--- config.mk ---
export PLATFORM = asap7
export DESIGN_NAME = insight_tlc_burst_tracker
export DESIGN_NICKNAME = d
export VERILOG_FILES = /design/src/rtl/insight_tlc_burst_tracker.sv
export SDC_FILE = /design/constraint.sdc
export NUM_CORES = 1
export LEC_CHECK = 0
export BUFFER_PORTS_ARGS = -buffer_cell BUFx3_ASAP7_75t_R
export CORE_ASPECT_RATIO = 1.25
export CORE_MARGIN = 2
export CORE_UTILIZATION = 60
export CORNER = BC
export CTS_CLUSTER_SIZE = 28
export DETAILED_ROUTE_END_ITERATION = 8
export HOLD_SLACK_MARGIN = 12.0
export PLACE_DENSITY = 0.87
export SLEW_MARGIN = 25
export SYNTH_ARGS = -nofsm -noshare
export SYNTH_HDL_FRONTEND = slang
export SYNTH_SLANG_ARGS = --single-unit
export TNS_END_PERCENT = 10
--- constraint.sdc ---
# times in ps, capacitances in fF
create_clock -name clock -period 390 [get_ports clock]
set_input_delay 78 -clock clock [delete_from_list [all_inputs] [get_ports clock]]
set_output_delay 78 -clock clock [all_outputs]
set_load 1 [all_outputs]
--- src/rtl/insight_tlc_burst_tracker.sv ---
// Passive TileLink channel C snooper: reassembles multi-beat Release/ProbeAck messages,
// checks in-burst field stability and queues one summary record per message.
module insight_tlc_burst_tracker #(
   parameter int unsigned DEPTH    = 4,
   parameter int unsigned MAX_SIZE = 6,
   parameter int unsigned CNT_W    = 8
) (
   input  logic             clock,
   input  logic             reset,
   input  logic             c_valid,
   input  logic             c_ready,
   input  logic [2:0]       c_opcode,
   input  logic [2:0]       c_param,
   input  logic [3:0]       c_size,
   input  logic             c_source,
   input  logic [31:0]      c_address,
   input  logic [31:0]      c_data,
   input  logic             c_corrupt,
   output logic             rec_valid,
   input  logic             rec_ready,
   output logic [2:0]       rec_opcode,
   output logic [2:0]       rec_param,
   output logic [3:0]       rec_size,
   output logic             rec_source,
   output logic [31:0]      rec_address,
   output logic [4:0]       rec_beats,
   output logic             rec_corrupt,
   output logic [31:0]      rec_data_xor,
   output logic             busy,
   output logic [CNT_W-1:0] drop_count,
   output logic             err_size,
   output logic             err_field
);

   localparam int unsigned PW      = $clog2(DEPTH);
   localparam logic [3:0]  MaxSize = 4'(MAX_SIZE);

   typedef struct packed {
      logic [2:0]  opcode;
      logic [2:0]  param;
      logic [3:0]  size;
      logic        source;
      logic [31:0] address;
      logic [4:0]  beats;
      logic        corrupt;
      logic [31:0] data_xor;
   } rec_t;

   typedef enum logic {StIdle, StBurst} state_t;

   state_t            state_q, state_d;
   rec_t              cap_q, cap_d;
   logic [4:0]        exp_q, exp_d, exp_beats;
   logic [3:0]        eff_size;
   logic              err_size_q, err_size_d, err_field_q, err_field_d;
   logic              fire, push, pop, full, empty, wr_en, drop, mismatch;
   logic [PW:0]       wr_ptr_q, rd_ptr_q;
   rec_t              mem_q [DEPTH];
   rec_t              head;
   logic [CNT_W-1:0]  drop_q;

   assign fire = c_valid & c_ready;

   // Oversize data messages are counted as MAX_SIZE bursts.
   always_comb begin
      eff_size = (c_size > MaxSize) ? MaxSize : c_size;
      if (!c_opcode[0] || eff_size <= 4'd2) begin
         exp_beats = 5'd1;
      end else begin
         exp_beats = 5'd1 << (eff_size - 4'd2);
      end
   end

   assign mismatch = (c_opcode != cap_q.opcode) || (c_param != cap_q.param) ||
                     (c_size != cap_q.size) || (c_source != cap_q.source) ||
                     (c_address != cap_q.address);

   always_comb begin
      state_d     = state_q;
      cap_d       = cap_q;
      exp_d       = exp_q;
      push        = 1'b0;
      err_size_d  = err_size_q;
      err_field_d = err_field_q;
      unique case (state_q)
         StIdle: begin
            if (fire) begin
               cap_d.opcode   = c_opcode;
               cap_d.param    = c_param;
               cap_d.size     = c_size;
               cap_d.source   = c_source;
               cap_d.address  = c_address;
               cap_d.beats    = 5'd1;
               cap_d.corrupt  = c_corrupt;
               cap_d.data_xor = c_opcode[0] ? c_data : 32'd0;
               exp_d          = exp_beats;
               if (c_opcode[0] && (c_size > MaxSize)) begin
                  err_size_d = 1'b1;
               end
               if (exp_beats == 5'd1) begin
                  push = 1'b1;
               end else begin
                  state_d = StBurst;
               end
            end
         end
         StBurst: begin
            if (fire) begin
               if (mismatch) begin
                  err_field_d = 1'b1;
               end
               cap_d.beats    = cap_q.beats + 5'd1;
               cap_d.corrupt  = cap_q.corrupt | c_corrupt;
               cap_d.data_xor = cap_q.data_xor ^ c_data;
               if (cap_d.beats == exp_q) begin
                  push    = 1'b1;
                  state_d = StIdle;
               end
            end
         end
         default: state_d = StIdle;
      endcase
   end

   always_ff @(posedge clock or posedge reset) begin
      if (reset) begin
         state_q     <= StIdle;
         cap_q       <= '0;
         exp_q       <= 5'd0;
         err_size_q  <= 1'b0;
         err_field_q <= 1'b0;
      end else begin
         state_q     <= state_d;
         cap_q       <= cap_d;
         exp_q       <= exp_d;
         err_size_q  <= err_size_d;
         err_field_q <= err_field_d;
      end
   end

   // Record FIFO; the extra pointer bit distinguishes full from empty.
   assign empty = (wr_ptr_q == rd_ptr_q);
   assign full  = (wr_ptr_q[PW] != rd_ptr_q[PW]) &&
                  (wr_ptr_q[PW-1:0] == rd_ptr_q[PW-1:0]);
   assign pop   = !empty && rec_ready;
   assign wr_en = push && (!full || pop);
   assign drop  = push && full && !pop;

   always_ff @(posedge clock or posedge reset) begin
      if (reset) begin
         wr_ptr_q <= '0;
         rd_ptr_q <= '0;
         drop_q   <= '0;
      end else begin
         if (wr_en) begin
            wr_ptr_q <= wr_ptr_q + 1'b1;
         end
         if (pop) begin
            rd_ptr_q <= rd_ptr_q + 1'b1;
         end
         if (drop && (drop_q != {CNT_W{1'b1}})) begin
            drop_q <= drop_q + CNT_W'(1);
         end
      end
   end

   always_ff @(posedge clock) begin
      if (wr_en) begin
         mem_q[wr_ptr_q[PW-1:0]] <= cap_d;
      end
   end

   assign head         = empty ? '0 : mem_q[rd_ptr_q[PW-1:0]];
   assign rec_valid    = !empty;
   assign rec_opcode   = head.opcode;
   assign rec_param    = head.param;
   assign rec_size     = head.size;
   assign rec_source   = head.source;
   assign rec_address  = head.address;
   assign rec_beats    = head.beats;
   assign rec_corrupt  = head.corrupt;
   assign rec_data_xor = head.data_xor;
   assign busy         = (state_q == StBurst);
   assign drop_count   = drop_q;
   assign err_size     = err_size_q;
   assign err_field    = err_field_q;

endmodule

Yosys cells after proc, flatten, opt, wreduce, memory -nomap -nowiden
Memories as Yosys holds them, arrays and structs flattened.
Index checks and enable logic that the tools add are counted.
{"block": "totals", "regBits": 103, "n_memories": 1, "output_inout_bits": 93, "inputBits": 81, "word_cells": 79, "ram_bits": 324}
{"memory": "mem_q", "words": 4, "width": 81, "read_ports": 1, "rd_ports_with_merged_regs": 0, "write_ports": 1, "line": "58", "text": "rec_t mem_q [DEPTH];"}
{"block": "op_classes", "order_cmp": 2, "bitwise": 4, "reduce_logical": 20, "add_sub_neg": 5, "shifts": 1, "n_eq_ne": 11, "muxes": 20}
{"op": "81-bit two-way mux", "count": 2}
{"op": "38-bit case mux with 2 select lines", "count": 1}
{"op": "43-bit two-way mux", "count": 1}
{"op": "38-bit two-way mux", "count": 1}
{"op": "32-bit two-way mux", "count": 1}
{"op": "32-bit != test", "count": 1}
{"op": "32-bit XOR", "count": 1}
{"op": "1-bit two-way mux", "count": 10}
{"op": "8-bit by 1-bit adder with 8-bit output (second input constant)", "count": 1}
{"op": "8-bit != test (second input constant)", "count": 1}
{"op": "1-bit logical AND", "count": 7}
{"op": "3-bit by 1-bit adder with 3-bit output (second input constant)", "count": 2}
{"op": "1-bit logical OR", "count": 6}
{"op": "3-bit != test", "count": 2}
{"op": "3-bit AND reduction", "count": 2}
{"op": "5-bit by 1-bit adder with 5-bit output (second input constant)", "count": 1}
{"op": "5-bit by 1-bit equality test with 1-bit output (second input constant)", "count": 1}
{"op": "5-bit equality test", "count": 1}
{"op": "5-bit two-way mux", "count": 1}
{"op": "1-bit by 4-bit left shift with 5-bit output (first input constant)", "count": 1}
{"op": "4-bit by 3-bit greater-than comparator with 1-bit output (second input constant)", "count": 1}
{"op": "4-bit by 2-bit less-or-equal comparator with 1-bit output (second input constant)", "count": 1}
{"op": "1-bit logical NOT", "count": 4}
{"op": "4-bit two-way mux", "count": 1}
{"op": "other kinds (10)", "count": 12}

Logic depth before layout (Yosys ltp)
Gate-level depths: netlist of run 1.
{"block": "depth", "word_depth": 12, "mapped_depth": 10}

Worst setup path before layout of run 1
Ideal clock, no wire load.
{"block": "synth_timing", "path_kind": "input port to flip-flop", "startpoint": "input port c_valid", "endpoint": "memory mem_q[2][70] in the netlist's numbering", "n_path_buf": 3, "required_time_ps": 375.0, "t_arrival_ps": 256.4, "setup_ps": 15.0, "cell_stages": 9, "slack_ps": 118.6, "path_cell_list": "NAND2x1 > OR3x1 > OR4x1 > BUFx3 > OAI21x1 > AND4x1 > BUFx3 > BUFx4f > OA21x2"}
{"block": "synth_via", "elab_chain_cells": 6, "elab_cells_between_ends": 9, "classes_between": "mux: 7; bitwise: 1; reduce/logical: 1"}
{"item": "from (decl)", "line": "10", "text": "input logic c_valid,"}
{"item": "1-bit AND *", "line": "62", "text": "assign fire = c_valid & c_ready;"}
{"item": "1-bit two-way mux, on equally long branches", "line": "108, 87"}
{"item": "1-bit case mux with 2 select lines", "line": "85", "text": "unique case (state_q)"}
{"item": "1-bit logical AND", "line": "146", "text": "assign wr_en = push && (!full || pop);"}
{"item": "1-bit two-way mux", "line": "168", "text": "if (wr_en) begin"}
{"item": "1-bit two-way mux (not written as such)", "line": "169", "text": "mem_q[wr_ptr_q[PW-1:0]] <= cap_d;"}
{"item": "to (decl)", "line": "58"}
Every way passes the cells marked *; elsewhere a longest branch is shown, timed or not.

Final worst setup path of run 1
{"block": "layout_timing", "startpoint": "register rd_ptr_q[1]", "endpoint": "output port rec_address[10]"}
{"block": "layout_via", "elab_chain_cells": 2, "elab_cells_between_ends": 3, "classes_between": "eq/ne: 1; mux: 1; memory: 1"}
{"item": "from (decl)", "line": "57", "text": "logic [PW:0] wr_ptr_q, rd_ptr_q;"}
{"item": "from (signal assigned)", "line": "159", "text": "rd_ptr_q <= rd_ptr_q + 1'b1;"}
{"item": "memory 4 x 81 bit / 3-bit equality test (equally long branches)"}
{"item": "81-bit two-way mux *", "line": "173", "text": "assign head = empty ? '0 : mem_q[rd_ptr_q[PW-1:0]];"}
{"item": "to (decl)", "line": "25", "text": "output logic [31:0] rec_address,"}
Marked as above.

==> flow_summary.ini, run 1 <==
[outcome]
status = complete, but fails checks
violations = negative setup slack

[clock_tree]
cts.clk_slew.worst_paths_ps = 24
cts_tree = built
cts_max_path_buffers = 3
clkLatencyLatePin_ps = 72
clock_sinks = 427
ctsHoldBuffers = 0
clockRootBuffer = BUFx8
htree_levels = 1
cts_made_buffers = 21

[timing]
clock.fmax_ghz = 2.45
final.setup.tns_ps = -303
timing.final.ws_setup_ps = -17.7
finalCritPeriodShare = 1.05
relSlewSlack = 0.252
fin_skew_ps = 10.1
drv_slew = 0
rsz0062_at_grt = true
worst_slew_pin_slew_ps = 239
period_needed_ps = 408
setup_viol = 43
hold_viol_final = 0

[min_path]
min_path_type = input port to register

[placed_design]
dp.cells = 2649
routabilityCongestion = 0.558
place_hpwl_um = 4320
port_buffers = 173

[power]
leakage_nw = 200
ir_worst_vdd_mv = 12.4
power_density_nw_per_um2 = 28400
power_w = 0.00935

[routing]
vias = 20935
via_per_inst = 7.79
drc = 0
dr.pass1.iters = 4
wl_um = 6530
drtIter0Drc = 569
final_antenna_net_count = 0
wire_per_inst_um = 2.43

[floorplan]
coreArea_um2 = 506
rows = 93
die_h_um = 29.3
initial_core_util = 0.607
die_x_um = 24.2
top_level_ports = 174
die_area_um2 = 710

[synth]
synth_seq_cells = 427
async_reset_ff_frac = 0.241
synth_area_um2 = 307
ys.flop_type = DFFHQNx1
synthCells = 2365
synthDistinctLibCells = 32
ys_warn_count = 1
seq_area_frac_synth = 0.435
avgSynthCellArea_um2 = 0.130

[grt]
grt_max_degree = 161
grtUsageTotal = 0.106
grt_overflow = 0
grt_pass1_vias = 19220
grt_pass1_wl_um = 10000

[run]
drv_cap = 0

[layout]
final_nets = 2569
multi_input_area_um2 = 145
final_cells = 2687
area_growth_pct = 7.30
ff_latch_area_um2 = 134
fill_cells = 2480
antennaDiodeCount = 0
final_layout_size_suffix_gt1_frac = 0.397

[setup_path]
cp_data_required_time_ps = 312
path_max_fanout = 162
path_class = register to primary output
startpoint_type = register
worstPathArrival_ps = 330
end_kind = primary output
sequential cells by signal, indices dropped and copies added, names as in the netlist:
register	count
err_field	1
busy	1
exp_q	5
wr_ptr_q	3
rd_ptr_q	3
cap_q	81
drop_count	8
err_size	1
mem_q	324
through the flow:
step | setup slack [ps] | instance area (um^2) | utilization | hold WS (ps)
global placement | 79.7 | 320 | 0.633 | 39.2
finish | -17.7 | 330 | 0.652 | 20.3
floorplan | 119 | 312 | - | 35.9
detailed placement | 74.8 | 320 | 0.633 | 40.8
CTS | 12.2 | 329 | 0.650 | 15.2
global route | -13.4 | 330 | 0.652 | 14.0
routing by layer:
layer  track usage  wire length (um)  vias up
M7               0                 0        -
M6               0                 0        0
M5          0.0165               141        0
M4          0.0274               878      126
M3           0.230              3340     1535
M2           0.239              2160    11431
M1               -                 -     7843
what timing repair did:
item | 4_1_cts | 5_1_grt
gates resized for setup | 0 | 14
setup endpoints to repair | 0 | 62
setup buffers | 0 | 0
cell usage in the layout (no fill, tap or decap), types with 3 or more instances in the layout:
cell	Yosys	routed
AO21x1	82	82
XOR2x2	46	46
OA211x2	164	164
INVx3	0	5
OR4x1	15	15
OR3x1	10	9
OAI21x1	8	8
OR2x2	90	90
BUFx16f	0	20
DFFASRHQNx1	103	103
BUFx3	31	189
AO32x1	33	33
XNOR2x2	17	17
OA22x2	4	4
AND4x1	10	10
AND3x1	37	36
BUFx8	0	4
BUFx6f	4	15
NAND2x1	402	400
AOI21x1	36	36
DFFHQNx1	324	324
BUFx2	174	3
OA21x2	411	411
AND5x1	6	6
AND2x2	7	7
AOI22x1	3	3
TIEHIx1	1	103
NOR2x1	46	46
INVx1	291	289
report_power, final:
group / total, W / internal (W) / switching (W)
Combinational: 0.00473 / 0.00272 / 0.00201
Clock: 0.00109 / 0.000514 / 0.000578
Sequential: 0.00353 / 0.00301 / 0.000525
Total: 0.00935 / 0.00624 / 0.00312
layout make-up:
| class | instances | share of cell area |
|---|---|---|
| clock buffer | 26 | 0.0210 |
| clock inverter | 10 | 0.00394 |
| inverter | 291 | 0.0387 |
| multi-input combinational | 1433 | 0.439 |
| sequential | 427 | 0.405 |
| tap | 186 | 0.0165 |
| tie | 103 | 0.0137 |
| timing repair buffer | 211 | 0.0620 |
cells in the mapped netlist (17+ instances only):
master         n  area (um^2)
AND3x1        37         3.24
AO21x1        82         7.17
AO32x1        33         3.85
AOI21x1       36         4.20
BUFx2        174         12.7
BUFx3         31         2.71
DFFASRHQNx1  103         39.0
DFFHQNx1     324         94.5
INVx1        291         12.7
NAND2x1      402         35.2
NOR2x1        46         4.02
OA211x2      164         19.1
OA21x2       411         41.9
OR2x2         90         7.87
XNOR2x2       17         2.73
XOR2x2        46         7.38
kinds of logic (layout without fill, tap and decap cells):
logic type                count (synthesis)  in the layout  synth area share
other                                     1            103          0.000142
AOI/OAI and AO/OA                       745            745             0.257
xor gates and xnor gates                 65             65            0.0340
and+or+nand+nor                         623            623             0.179
DFF                                     427            427             0.435
buffers and inverters                   504            538            0.0949
worst paths after layout:
path                       slack, ps                       from                        end  depth (start not counted)
setup / recovery                 -18    rd_ptr_q[1]$_DFFE_PP0P_            rec_address[10]                          5
hold / removal                    20                  c_size[0]       exp_q[2]$_DFFE_PP0P_                          2
setup reg to reg                  55        cap_q[33]$_DFF_PP0_     mem_q[2][64]$_DFFE_PP_                          7
hold reg to reg                   40  drop_count[7]$_DFFE_PP0P_  drop_count[7]$_DFFE_PP0P_                          1
max in group asynchronous        254                      reset         cap_q[4]$_DFF_PP0_                          3
min in group asynchronous         37                      reset        cap_q[54]$_DFF_PP0_                          2
critical path, cell delays in order, from the launching register on:
cell,delay [ps]
DFFASRHQNx1,58
BUFx24,33
NAND2x1,38
OA211x2,25
OA21x2,16
BUFx3,12
(Power assumes the default switching activity.)
==> run 2: changes to the inputs <==
--- a/config.mk
+++ b/config.mk
@@ -10,11 +10,12 @@
 export CORE_MARGIN = 2
 export CORE_UTILIZATION = 60
 export CORNER = BC
+export CTS_BUF_LIST = BUFx4_ASAP7_75t_R BUFx8_ASAP7_75t_R
 export CTS_CLUSTER_SIZE = 28
 export DETAILED_ROUTE_END_ITERATION = 8
 export HOLD_SLACK_MARGIN = 12.0
 export PLACE_DENSITY = 0.87
-export SLEW_MARGIN = 25
+export SLEW_MARGIN = 20
 export SYNTH_ARGS = -nofsm -noshare
 export SYNTH_HDL_FRONTEND = slang
 export SYNTH_SLANG_ARGS = --single-unit
==> flow_summary.ini, run 2 (synthesized netlist as in run 1, its figures left out) <==
[layout]
fill_cells = 2442
area_growth_pct = 9.16
final_cell_mix = OA21x2, NAND2x1, DFFHQNx1
antennaDiodeCount = 0
largest_reg_flops = 324
final_cell_area_um2 = 335
final_layout_size_suffix_gt1_frac = 0.409
mostFrequentLayoutCell = OA21x2
utilization = 0.663
multi_input_area_um2 = 145
ff_latch_area_um2 = 134
final_nets = 2599

[routing]
drtIter0Drc = 522
drc = 0
vias = 21226
dr.pass1.iters = 6
via_per_inst = 7.74
wl_um = 6720
final_antenna_net_count = 0
wire_per_inst_um = 2.45

[power]
p_clk_frac = 0.146
power_frac_seq = 0.363
leakage_nw = 204
ir_worst_vdd_mv = 10.8
p_sw_frac = 0.323
p_int_w = 0.00661
p_sw_w = 0.00315
power_density_nw_per_um2 = 29100
p_comb_frac = 0.491

[floorplan]
die_area_um2 = 710
die_x_um = 24.2
top_level_ports = 174
rows = 93
coreArea_um2 = 506
initial_core_util = 0.607
die_h_um = 29.3

[grt]
grt_max_degree = 161
grt_pass1_vias = 19479
grt_overflow = 0
grtUsageTotal = 0.108
grt_pass1_wl_um = 10100

[clock_tree]
clkLatencyLatePin_ps = 66
clockRootBuffer = BUFx8
htree_levels = 2
cts_max_path_buffers = 3
cts_tree = built
clock_sinks = 427
cts_made_buffers = 47
cts.clk_slew.worst_paths_ps = 13

[timing]
hold_viol_final = 0
drv_slew = 0
relSlewSlack = 0.124
worst_slew_pin_slew_ps = 280
fin_skew_ps = 4.49
clock.fmax_ghz = 2.25
finalCritPeriodShare = 1.14
timing.final.ws_setup_ps = -53.6
setup_viol = 28
period_needed_ps = 444

[placed_design]
post_dp_cell_area_um2 = 320
port_buffers = 173
pre_cts_ws_ps = 74.8
routabilityCongestion = 0.558
place_hpwl_um = 4320

[setup_path]
worstPathArrival_ps = 366
cp_cell_sequence = BUFx24 -> BUFx16f -> NAND2x1 -> OA211x2 -> OA21x2 -> BUFx3
end_kind = primary output
slowest_stage = DFFASRHQNx1
path_max_fanout = 82
startpoint_type = register
cp_data_required_time_ps = 312
cp_slowest_stage_delay_ps = 60
path_class = register to primary output

[run]
drv_cap = 0

[min_path]
min_path_type = input port to register

[outcome]
violations = negative setup slack
status = complete, but fails checks
==> run 2: changes by cell type in the layout (fill, tap and decap cells not counted), sizes merged <==
cell / before / now
BUF: 237 / 297
CKINVDC: 2 / 0
INV: 299 / 295
==> run 2: timing repair <==
action / CTS / global route
endpoints found under the hold margin: 0 / 0
hold buffers: 0 / 0
setup buffers: 0 / 1
resized for setup: 0 / 14
endpoints found under the setup margin: 0 / 39
==> run 2: worst paths after layout <==
check / start / end / slack, ps / cells past startpoint
worst max-delay path: rd_ptr_q[1]$_DFFE_PP0P_ / rec_data_xor[21] / -54 / 6
worst min-delay path: c_size[0] / exp_q[2]$_DFFE_PP0P_ / 24 / 2
worst max register to register: rd_ptr_q[0]$_DFFE_PP0P_ / mem_q[1][9]$_DFFE_PP_ / 67 / 8
worst min register to register: drop_count[7]$_DFFE_PP0P_ / drop_count[7]$_DFFE_PP0P_ / 41 / 1
max in group asynchronous: reset / cap_q[10]$_DFF_PP0_ / 251 / 3
min in group asynchronous: reset / cap_q[54]$_DFF_PP0_ / 44 / 2
==> run 2: power groups by stage <==
stage	combinational, W	clock (W)	sequential [W]
6_report	0.00479	0.00142	0.00354
5_1_grt	0.00498	0.00147	0.00358
4_1_cts	0.00470	0.00142	0.00354
3_5_place_dp	0.00468	0	0.00359
3_3_place_gp	0.00463	0	0.00358
2_1_floorplan	0.00376	0	0.00353
==> run 2: area by class of cell <==
cell class / instances / share of cell area
clock buffers: 82 / 0.0384
clock inverters: 4 / 0.000783
inverters: 291 / 0.0381
multi-input cells: 1433 / 0.431
flip-flops and latches: 427 / 0.398
well taps: 186 / 0.0162
tie cells: 103 / 0.0134
repair buffers: 215 / 0.0637
==> run 2: worst max-delay path, delay by kind of cell, from the launching register on <==
kind | cells | cell delay [ps]
DFF | 1 | 60
AOI/OAI and AO/OA | 2 | 37
and+or+nand+nor | 1 | 12
buffers and inverters | 3 | 99
==> run 2: stage by stage <==
stage          hold WS (ps)  setup TNS, ps  power [W]  std cells
2_1_floorplan          35.9              0    0.00729       2467
3_3_place_gp           39.2              0    0.00820       2649
3_5_place_dp           40.8              0    0.00827       2649
4_1_cts                19.3              0    0.00966       2735
5_1_grt                19.0           -246     0.0100       2741
6_report               24.1          -1014    0.00975       2741
==> run 2: routing by layer <==
| metal | wire length [um] | track usage | vias to the layer above |
|---|---|---|---|
| M7 | 0 | 0 | - |
| M4 | 965 | 0.0328 | 157 |
| M5 | 164 | 0.0219 | 0 |
| M3 | 3420 | 0.233 | 1579 |
| M6 | 0 | 0 | 0 |
| M2 | 2170 | 0.236 | 11563 |
| M1 | - | - | 7927 |
